$ cat src/rtl/adder_result_fifo.sv
// Result FIFO behind the 4-bit adder: buffers {Overflow, Sum} entries (first-word-fall-through),
// hands them out over valid/ready and keeps a saturating count of accepted overflow results.
module adder_result_fifo #(
    parameter int WIDTH = 4,
    parameter int DEPTH = 4,
    parameter int CNT_W = 8
) (
    input  logic                     Clk,
    input  logic                     Reset,
    input  logic                     In_Valid,
    input  logic [WIDTH-1:0]         Sum,
    input  logic                     Overflow,
    output logic                     In_Ready,
    output logic                     Out_Valid,
    input  logic                     Out_Ready,
    output logic [WIDTH:0]           Out_Data,
    output logic [$clog2(DEPTH):0]   Count,
    output logic                     Full,
    output logic                     Empty,
    output logic [CNT_W-1:0]         Ovf_Count
);

    localparam int AW = $clog2(DEPTH);
    localparam logic [AW:0] LP_LAST = (AW+1)'(DEPTH - 1);

    typedef enum logic [1:0] {
        S_EMPTY,
        S_PARTIAL,
        S_FULL
    } state_t;

    state_t           r_state;
    logic [WIDTH:0]   r_mem [DEPTH];
    logic [AW-1:0]    r_wr_ptr;
    logic [AW-1:0]    r_rd_ptr;
    logic [AW:0]      r_count;
    logic [CNT_W-1:0] r_ovf_count;

    logic             w_write;
    logic             w_read;
    logic             w_full;
    logic             w_empty;

    assign w_full   = (r_state == S_FULL);
    assign w_empty  = (r_state == S_EMPTY);

    // No pass-through: a full FIFO refuses input even if the head is read this cycle.
    assign w_write  = In_Valid & ~w_full;
    assign w_read   = Out_Ready & ~w_empty;

    assign In_Ready  = ~w_full;
    assign Out_Valid = ~w_empty;
    assign Full      = w_full;
    assign Empty     = w_empty;
    assign Count     = r_count;
    assign Ovf_Count = r_ovf_count;
    assign Out_Data  = w_empty ? '0 : r_mem[r_rd_ptr];

    always_ff @(posedge Clk) begin
        if (w_write) begin
            r_mem[r_wr_ptr] <= {Overflow, Sum};
        end
    end

    always_ff @(posedge Clk) begin
        if (Reset) begin
            r_wr_ptr <= '0;
            r_rd_ptr <= '0;
        end else begin
            if (w_write) begin
                r_wr_ptr <= r_wr_ptr + AW'(1);
            end
            if (w_read) begin
                r_rd_ptr <= r_rd_ptr + AW'(1);
            end
        end
    end

    always_ff @(posedge Clk) begin
        if (Reset) begin
            r_state <= S_EMPTY;
            r_count <= '0;
        end else begin
            if (w_write && !w_read) begin
                r_count <= r_count + (AW+1)'(1);
            end else if (w_read && !w_write) begin
                r_count <= r_count - (AW+1)'(1);
            end

            case (r_state)
                S_EMPTY: begin
                    if (w_write) begin
                        r_state <= S_PARTIAL;
                    end
                end
                S_PARTIAL: begin
                    if (w_write && !w_read && r_count == LP_LAST) begin
                        r_state <= S_FULL;
                    end else if (w_read && !w_write && r_count == (AW+1)'(1)) begin
                        r_state <= S_EMPTY;
                    end
                end
                S_FULL: begin
                    if (w_read) begin
                        r_state <= S_PARTIAL;
                    end
                end
                default: begin
                    r_state <= S_EMPTY;
                end
            endcase
        end
    end

    always_ff @(posedge Clk) begin
        if (Reset) begin
            r_ovf_count <= '0;
        end else if (w_write && Overflow && r_ovf_count != '1) begin
            r_ovf_count <= r_ovf_count + CNT_W'(1);
        end
    end

endmodule

$ cat config.mk
export PLATFORM = asap7
export DESIGN_NAME = adder_result_fifo
export DESIGN_NICKNAME = d
export VERILOG_FILES = /design/src/rtl/adder_result_fifo.sv
export SDC_FILE = /design/constraint.sdc
export NUM_CORES = 1
export LEC_CHECK = 0
export ABC_AREA = 0
export BUFFER_PORTS_ARGS = -buffer_cell BUFx4_ASAP7_75t_R
export CORE_ASPECT_RATIO = 1.2
export CORE_UTILIZATION = 43
export CORNER = WC
export DETAILED_ROUTE_END_ITERATION = 10
export PLACE_DENSITY = 0.74
export SKIP_LAST_GASP = 1
export SLEW_MARGIN = 20
export SYNTH_ARGS = -nofsm -noshare
export SYNTH_HDL_FRONTEND = slang
export SYNTH_SLANG_ARGS = --single-unit
$ cat constraint.sdc
# times in ps, capacitances in fF
create_clock -name Clk -period 540 [get_ports Clk]
set_input_delay 108 -clock Clk [delete_from_list [all_inputs] [get_ports Clk]]
set_output_delay 108 -clock Clk [all_outputs]
set_load 2 [all_outputs]
==> results of run 1 <==
## critical path, cell delays in order (launching register included)
cell	delay, ps
DFFHQNx1_ASAP7_75t_R	84
BUFx2_ASAP7_75t_R	77
NAND2x1_ASAP7_75t_R	22
OA211x2_ASAP7_75t_R	58
OA21x2_ASAP7_75t_R	37
BUFx4_ASAP7_75t_R	41
## area by class of cell
type / instances / area, sq um
Inverter: 31 / 1.41
Clock inverter: 1 / 0.0729
Fill cell: 323 / 30.5
Timing Repair Buffer: 29 / 2.93
Tap cell: 64 / 1.87
Multi-Input combinational cell: 136 / 13.7
Clock buffer: 7 / 0.685
Sequential cell: 39 / 11.4
## synth_stat cells (2+ instances only)
master                count  area share [%]
BUFx6f_ASAP7_75t_R        3             1.6
AND3x1_ASAP7_75t_R        8             2.6
AND2x2_ASAP7_75t_R        9             2.9
OR4x2_ASAP7_75t_R         2            0.85
OR5x2_ASAP7_75t_R         2            0.96
OA21x2_ASAP7_75t_R        8             3.0
OAI21x1_ASAP7_75t_R       5             2.1
INVx1_ASAP7_75t_R        29             4.6
OA211x2_ASAP7_75t_R      11             4.7
DFFHQNx1_ASAP7_75t_R     39              42
AOI21x1_ASAP7_75t_R       2            0.85
OR3x1_ASAP7_75t_R         9             2.9
XNOR2x1_ASAP7_75t_R       2             1.3
AND4x1_ASAP7_75t_R        8             3.0
XNOR2x2_ASAP7_75t_R       3             1.8
NAND2x1_ASAP7_75t_R      15             4.8
AO21x1_ASAP7_75t_R       24             7.7
NOR2x1_ASAP7_75t_R       17             5.4
NOR3x1_ASAP7_75t_R        2             1.2
BUFx2_ASAP7_75t_R         5             1.3
## metal layers
metal	wire, um	vias to the layer above	global-route usage (%)	share of wire, %
M7	0	-	0	0
M6	0	0	0	0
M5	10	0	1.66	2.3
M4	37	12	2.85	8.4
M3	212	67	11.3	48
M2	180	985	12.0	41
M1	-	770	-	-
## logic make-up (layout without fill, tap and decap cells)
kind of cell | Yosys count | in the layout | share of synthesized area [%]
and+or+nand+nor | 78 | 78 | 27.4
AOI/OAI and AO/OA | 52 | 52 | 19.1
buffers and inverters | 40 | 68 | 8.41
DFF | 39 | 39 | 41.5
xor gates and xnor gates | 6 | 6 | 3.62
## worst paths after layout
kind | end | slack (ps)
max | Out_Data[4] | 29
min | Count[1] | 48
max reg2reg | r_mem[2][0] | 126
min reg2reg | r_mem[3][0] | 96
## power breakdown
group	leakage, uW	internal [uW]	switching, uW
Sequential	0.110	87.9	8.87
Combinational	0.279	25.0	18.2
Clock	0.0119	16.7	21.6
## cells in the final DEF, fill, tap and decap left out, types with 6 or more instances in the layout
| master | count |
|---|---|
| DFFHQNx1_ASAP7_75t_R | 39 |
| INVx1_ASAP7_75t_R | 29 |
| BUFx4_ASAP7_75t_R | 28 |
| AO21x1_ASAP7_75t_R | 24 |
| NOR2x1_ASAP7_75t_R | 17 |
| NAND2x1_ASAP7_75t_R | 15 |
| OA211x2_ASAP7_75t_R | 11 |
| OR3x1_ASAP7_75t_R | 9 |
| AND2x2_ASAP7_75t_R | 9 |
| OA21x2_ASAP7_75t_R | 8 |
| AND3x1_ASAP7_75t_R | 8 |
| AND4x1_ASAP7_75t_R | 8 |
| BUFx2_ASAP7_75t_R | 6 |
## registers in the layout, indices dropped and copies added, names as in the netlist, named ones only
signal,cells
r_mem,20
Ovf_Count,8
Count,3
r_rd_ptr,2
r_state,2
r_wr_ptr,2
## per-stage QoR
stage	std cells	util, %	total power, uW	hold slack (ps)
final	307	51.3	179	47.7
after global routing	307	51.3	184	43.9
after CTS	307	51.3	180	46.2
after detailed placement	299	50.1	143	97.6
after global placement	299	50.1	143	97.0
after floorplan	215	-	135	91.7
==> flow_summary_export.csv, run 1 <==
group,metric,value,unit
sta,timing.final.ws_setup,29.1,ps
sta,final-setup-viol-count,0,
status,run_status,"finished, final reports clean",
sta,timing.final.crit_share,94.6,%
setup_path,required,432,ps
setup_path,worst-setup-path-type,"register to primary output",
detailed_routing,detailroute.via_count,1834,
die,top_level_ports,29,
setup_path,worstRegToRegCells,5,
setup_path,worst_path_maximum_fanout,20,
synth,ys_types,32,
clock_tree,postCtsResizedCells,0,
die,initial_utilization,43.8,%
synth,yosys_register_bits,39,
hold_path,hold_class,"input pin to register",
global_route,remaining_global_route_overflow,0,
global_route,first_pass_grt_wire_length,726,um
die,cell_row_count,32,
synth,synth_sequential_area_ratio,41.5,%
clock_tree,clk_latency,79,ps
power_and_ir_drop,p_leak,0.401,uW
sta,finalMaxSlewViolations,0,
synth,syn_inst,215,
synth,netlist_area_pre_place,27.4,sq um
die,die_h,10.7,um
final_layout,num-nets-final,251,
sta,worst_slew_margin,49.2,%
power_and_ir_drop,maximum_vdd_drop,1.38,mV
clock_tree,cts-hold-fix-buffers,0,
global_route,gr-usage-all-layers,5.69,%
synth,synth_ff_type,"DFFHQNx1_ASAP7_75t_R",
sta,setup_tns,0,ps
detailed_routing,drtPass1Iterations,4,
clock_tree,tritoncts,"built",
die,die-area,99.8,sq um
die,total_core_area,62.5,sq um
detailed_routing,routed_vias_inst,5.97,
power_and_ir_drop,power_density,5570,nW/um^2
die,die_x,9.29,um
setup_path,worst_r2r_startpoint,"r_state[0]",
final_layout,post_layout_inst_area,32.1,sq um
clock_tree,root_buffer,"BUFx2_ASAP7_75t_R",
clock_tree,clkSlewWorstSetupHoldPaths,56,ps
sta,worst-slew-pin-transition,163,ps
clock_tree,cts_setup_buffers,0,
sta,period_minus_slack,511,ps
final_layout,syn_to_final_growth,17.0,%
synth,syn_avg_cell_area,0.127,sq um
setup_path,cp.arrival,403,ps
placement,globalplace.congestion,0.537,
detailed_routing,drt_iter0_markers,8,
sta,timing.final.hold_violations,0,
sta,grt_setup_unrepaired,"no",
run,maxCapViolCount,0,
synth,yosys_synthesis_warning_count,1,
sta,clock.fmax,1960,MHz
clock_tree,clk_path_buf_depth,2,
detailed_routing,drc,0,
clock_tree,tritoncts.num_buffers,5,
placement,place_area,31.3,sq um
hold_path,hold_path_depth,2,
synth,syn_nets,224,
sta,fin_worst_skew,7.77,ps
placement,pre_cts_slack,128,ps
detailed_routing,drtAntennaViolNets,0,
placement,hpwl_detailed,332,um
detailed_routing,detail_route.wirelength,440,um
detailed_routing,routedWlPerCell,1.43,um
setup_path,setup.worst_path.end_class,"primary output",
clock_tree,cts.sink_count,39,
hold_path,worstHoldStart,"Reset",
setup_path,setup.worst_path.start_class,"register",
synth,postSynth.asyncResetShare,0,%
placement,io_buffers,28,
final_layout,final_layout_size_suffix_gt1_share,32.9,%
global_route,grt_max_degree,21,
final_layout,antenna_cells,0,
clock_tree,htree_num_levels,2,
global_route,vias_in_the_first_global_route,1694,
(Power assumes the default switching activity.)
==> run 2: changes to the inputs <==
SETUP_SLACK_MARGIN = 40.0   (was not set)
==> flow_summary_export.csv, run 2 (synthesis results as in run 1) <==
group,metric,value,unit
power_and_ir_drop,clock_power_share,21.5,%
placement,globalplace.congestion,0.537,
power_and_ir_drop,p_leak,0.402,uW
clock_tree,root_buffer,"BUFx2_ASAP7_75t_R",
placement,io_buffers,28,
die,cell_row_count,32,
clock_tree,htree_num_levels,2,
sta,finalMaxSlewViolations,0,
final_layout,num-nets-final,251,
die,total_core_area,62.5,sq um
setup_path,required,432,ps
run,maxCapViolCount,0,
die,die_x,9.29,um
status,run_status,"finished, final reports clean",
power_and_ir_drop,power.sequential.fraction,54.2,%
clock_tree,clkSlewWorstSetupHoldPaths,56,ps
power_and_ir_drop,netSwitchingPower,48.7,uW
clock_tree,tritoncts.num_buffers,5,
die,top_level_ports,29,
detailed_routing,drc,0,
final_layout,mostFrequentLayoutCells,"39 x DFFHQNx1_ASAP7_75t_R, 29 x INVx1_ASAP7_75t_R, 28 x BUFx4_ASAP7_75t_R",
clock_tree,clk_latency,79,ps
global_route,vias_in_the_first_global_route,1694,
sta,final-setup-viol-count,0,
power_and_ir_drop,maximum_vdd_drop,1.39,mV
sta,worst-slew-pin-transition,163,ps
sta,timing.final.ws_setup,55.4,ps
clock_tree,cts.sink_count,39,
final_layout,antenna_cells,0,
clock_tree,clk_path_buf_depth,2,
sta,timing.final.crit_share,89.7,%
final_layout,syn_to_final_growth,17.2,%
detailed_routing,detailroute.via_count,1836,
die,die-area,99.8,sq um
setup_path,setup.worst_path.end_class,"primary output",
setup_path,worst_path_maximum_fanout,20,
final_layout,layout_commonest_cell,"DFFHQNx1_ASAP7_75t_R",
sta,setup_tns,0,ps
setup_path,cp.arrival,377,ps
setup_path,worst-setup-path-type,"register to primary output",
die,initial_utilization,43.8,%
placement,pre_cts_slack,128,ps
die,die_h,10.7,um
global_route,gr-usage-all-layers,5.69,%
sta,timing.final.hold_violations,0,
global_route,grt_max_degree,21,
setup_path,setup.worst_path.start_class,"register",
final_layout,number_of_filler_instances_in_the_final_layout,321,
clock_tree,cts-hold-fix-buffers,0,
sta,clock.fmax,2060,MHz
global_route,remaining_global_route_overflow,0,
final_layout,largest_reg_flops,20,
placement,hpwl_detailed,332,um
detailed_routing,drtAntennaViolNets,0,
final_layout,final_layout_size_suffix_gt1_share,32.9,%
detailed_routing,drtPass1Iterations,4,
sta,period_minus_slack,485,ps
detailed_routing,drt_iter0_markers,8,
clock_tree,cts_setup_buffers,0,
global_route,first_pass_grt_wire_length,726,um
detailed_routing,routed_vias_inst,5.98,
power_and_ir_drop,comb_power_share,24.3,%
sta,grt_setup_unrepaired,"no",
sta,worst_slew_margin,49.2,%
final_layout,max_flop_register,"r_mem",
power_and_ir_drop,power_density,5570,nW/um^2
power_and_ir_drop,post-layout-total-power,179,uW
power_and_ir_drop,power_switching_share,27.2,%
clock_tree,tritoncts,"built",
detailed_routing,detail_route.wirelength,440,um
power_and_ir_drop,p_int,130,uW
sta,fin_worst_skew,7.77,ps
hold_path,hold_class,"input pin to register",
detailed_routing,routedWlPerCell,1.43,um
-- run 2: changes by cell type in the layout (fill, tap and decap cells not counted) --
cell | before | now
BUFx4f_ASAP7_75t_R | 1 | 2
BUFx2_ASAP7_75t_R | 6 | 5
-- run 2: metrics by stage --
stage	cells	util [%]	hold slack [ps]	instance area, sq um
finish	307	51.4	47.8	32.1
global route	307	51.4	43.9	32.1
CTS	307	51.3	46.2	32.1
detailed placement	299	50.1	97.6	31.3
global placement	299	50.1	97.0	31.3
floorplan	215	-	91.7	27.4
-- run 2: area by class of cell --
class / count / area (sq um) / area share, %
Timing Repair Buffer: 29 / 2.97 / 9.26
Inverter: 31 / 1.41 / 4.41
Multi-Input combinational cell: 136 / 13.7 / 42.7
Sequential cell: 39 / 11.4 / 35.4
Clock buffer: 7 / 0.685 / 2.13
Clock inverter: 1 / 0.0729 / 0.227
Tap cell: 64 / 1.87 / 5.81
-- run 2: repair_timing --
action                     4_1_cts  5_1_grt
setup endpoints to repair        5        5
cloned                           0        0
gates resized for setup          1        1
-- run 2: power groups by stage --
| stage | Combinational (uW) | Sequential [uW] | Clock (uW) |
|---|---|---|---|
| 6_report | 43.5 | 96.9 | 38.3 |
| 5_1_grt | 46.1 | 97.8 | 40.5 |
| 4_1_cts | 43.7 | 97.0 | 38.9 |
| 3_5_place_dp | 43.5 | 100 | 0 |
| 3_3_place_gp | 43.0 | 100 | 0 |
| 2_1_floorplan | 36.7 | 98.7 | 0 |
-- run 2: worst paths after layout --
check / startpoint / endpoint / slack (ps) / cells past startpoint
setup / recovery: register / Out_Data[4] / 55 / 5
hold / removal: Reset / Count[1] / 48 / 2
setup reg to reg: r_state[0] / r_mem[2][0] / 126 / 5
hold reg to reg: r_mem[3][0] / r_mem[3][0] / 96 / 2
-- run 2: layer usage --
metal	vias up	wire [um]	track usage, %
M6	0	0	0
M4	12	37	2.85
M7	-	0	0
M5	0	10	1.66
M2	985	180	12.0
M3	69	213	11.3
M1	770	-	-
-- run 2: critical path: stages (launching register included) --
cell and delay, ps:
DFFHQNx1_ASAP7_75t_R 89, BUFx4f_ASAP7_75t_R 53, NAND2x1_ASAP7_75t_R 18, OA211x2_ASAP7_75t_R 55, OA21x2_ASAP7_75t_R 37, BUFx4_ASAP7_75t_R 41
==> run 3: changes to the inputs <==
GPL_TIMING_DRIVEN = 0   (was not set)
==> flow_summary_export.csv, run 3 (synthesis results as in run 1) <==
group,metric,value,unit
sta,timing.final.hold_violations,0,
setup_path,timing.critical_path.max_delay_family,"flip-flops",
hold_path,worstHoldStart,"Reset",
setup_path,cp.arrival,377,ps
final_layout,mostFrequentLayoutCells,"39 x DFFHQNx1_ASAP7_75t_R, 28 x INVx1_ASAP7_75t_R, 28 x BUFx4_ASAP7_75t_R",
setup_path,worst-setup-path-type,"register to primary output",
setup_path,worstRegToRegCells,5,
clock_tree,tritoncts.num_buffers,5,
setup_path,cp_num_buf_inv,2,
setup_path,worst_path_maximum_fanout,6,
setup_path,rr_endpoint,"Ovf_Count[4]",
sta,clock.fmax,2060,MHz
setup_path,setup.worst_path.end_class,"primary output",
placement,io_buffers,28,
die,total_core_area,62.5,sq um
clock_tree,root_buffer,"BUFx2_ASAP7_75t_R",
detailed_routing,drtPass1Iterations,2,
detailed_routing,detail_route.wirelength.m2,183,um
clock_tree,clk_path_buf_depth,2,
setup_path,critPathSlowestCell,"DFFHQNx1_ASAP7_75t_R",
final_layout,multi_input_comb_area,13.7,sq um
clock_tree,cts.sink_count,39,
global_route,first_pass_grt_wire_length,793,um
global_route,grt_max_degree,12,
die,die-area,99.8,sq um
sta,period_minus_slack,485,ps
sta,finalMaxSlewViolations,0,
die,cell_row_count,32,
run,maxCapViolCount,0,
clock_tree,tritoncts,"built",
global_route,gr-usage-all-layers,6.23,%
power_and_ir_drop,power_density,5450,nW/um^2
detailed_routing,drt_iter0_markers,51,
die,die_x,9.29,um
final_layout,number_of_filler_instances_in_the_final_layout,334,
setup_path,critPathMaxStageDelay,118,ps
final_layout,num-nets-final,260,
global_route,vias_in_the_first_global_route,1826,
setup_path,cp_cell_sequence,"BUFx3, OA211x2, OA21x2, BUFx4",
clock_tree,htree_num_levels,2,
sta,grt_setup_unrepaired,"no",
status,run_status,"finished, final reports clean",
setup_path,rrSetupSlack,151,ps
final_layout,syn_to_final_growth,20.3,%
final_layout,largest_reg_flops,20,
final_layout,post_layout_inst_area,33.0,sq um
final_layout,max_flop_register,"r_mem",
detailed_routing,routedWlPerCell,1.47,um
hold_path,hold_path_depth,2,
detailed_routing,detailroute.via_count,1852,
global_route,remaining_global_route_overflow,0,
die,top_level_ports,29,
hold_path,hold_class,"input pin to register",
sta,final-setup-viol-count,0,
sta,setup_tns,0,ps
detailed_routing,m4RoutedLength,47,um
sta,fin_worst_skew,6.77,ps
detailed_routing,drtAntennaViolNets,0,
sta,worst_slew_margin,72.7,%
final_layout,layout_commonest_cell,"DFFHQNx1_ASAP7_75t_R",
die,die_h,10.7,um
detailed_routing,routed_vias_inst,5.86,
placement,place_area,32.1,sq um
final_layout,antenna_cells,0,
hold_path,timing.hold.worst_endpoint,"Count[1]",
clock_tree,cts-hold-fix-buffers,0,
sta,timing.final.crit_share,89.9,%
power_and_ir_drop,p_leak,0.422,uW
placement,globalplace.congestion,0.542,
die,initial_utilization,43.8,%
power_and_ir_drop,maximum_vdd_drop,1.77,mV
detailed_routing,detailed_routed_wire_length_on_m3,223,um
clock_tree,clkSlewWorstSetupHoldPaths,55,ps
final_layout,final_layout_size_suffix_gt1_share,35.7,%
setup_path,setup.worst_path.start_class,"register",
setup_path,worst_r2r_startpoint,"r_state[1]",
final_layout,ff_latch_area,11.4,sq um
placement,hpwl_detailed,338,um
detailed_routing,drc,0,
setup_path,required,432,ps
clock_tree,clk_latency,79,ps
sta,worst-slew-pin-transition,87.3,ps
detailed_routing,detail_route.wirelength,465,um
[run 3: worst reg2reg max path: cells and delay by family (launching register included)]
family | cells | stage delay, ps
AO/OA/AOI/OAI | 2 | 78
buffers and inverters | 1 | 32
flip-flops | 1 | 114
AND/OR/NAND/NOR | 2 | 147
[run 3: layout make-up]
cell class,count,share of cell area [%]
Tap cell,64,5.66
Timing Repair Buffer,29,8.94
Clock buffer,8,2.17
Inverter,31,4.34
Multi-Input combinational cell,136,41.6
Buffer,9,2.74
Sequential cell,39,34.5
[run 3: metrics by stage]
| step | util, % | hold WS (ps) | total power, uW | worst slack, ps | std cells |
|---|---|---|---|---|---|
| after floorplan | - | 91.7 | 135 | 177 | 215 |
| after detailed placement | 51.4 | 96.8 | 145 | 133 | 307 |
| final | 52.7 | 48.4 | 180 | 54.7 | 316 |
| after global routing | 52.7 | 44.4 | 185 | 40.7 | 316 |
| after global placement | 51.4 | 96.7 | 144 | 135 | 307 |
| after CTS | 52.5 | 46.7 | 180 | 47.8 | 315 |
[run 3: how the worst max path moves through the flow]
| stage | from | to | slack [ps] | cells after the start |
|---|---|---|---|---|
| after floorplan | Ovf_Count[0] | Ovf_Count[4] | 177 | 5 |
| after global placement | In_Valid | Ovf_Count[4] | 135 | 6 |
| after detailed placement | In_Valid | Ovf_Count[4] | 133 | 6 |
| after CTS | register | Out_Data[1] | 48 | 4 |
| after global routing | register | Out_Data[4] | 41 | 4 |
| final | register | Out_Data[4] | 55 | 4 |
[run 3: routing by layer]
layer / part of all wire (%) / GRT usage [%]
M3: 48 / 12.8
M7: 0 / 0
M4: 10 / 3.10
M5: 2.6 / 1.75
M6: 0 / 0
M2: 39 / 12.7
[run 3: power by group]
| part | internal (uW) | switching (uW) | leakage [uW] |
|---|---|---|---|
| clock network | 16.3 | 21.5 | 0.0108 |
| registers | 87.9 | 8.60 | 0.110 |
| logic | 26.2 | 18.7 | 0.301 |
| total | 130 | 48.8 | 0.422 |
[run 3: what timing repair did]
item | CTS | global route
setup endpoints to repair | 1 | 5
gates resized for setup | 1 | 2
cloned | 0 | 0
setup buffers | 0 | 1
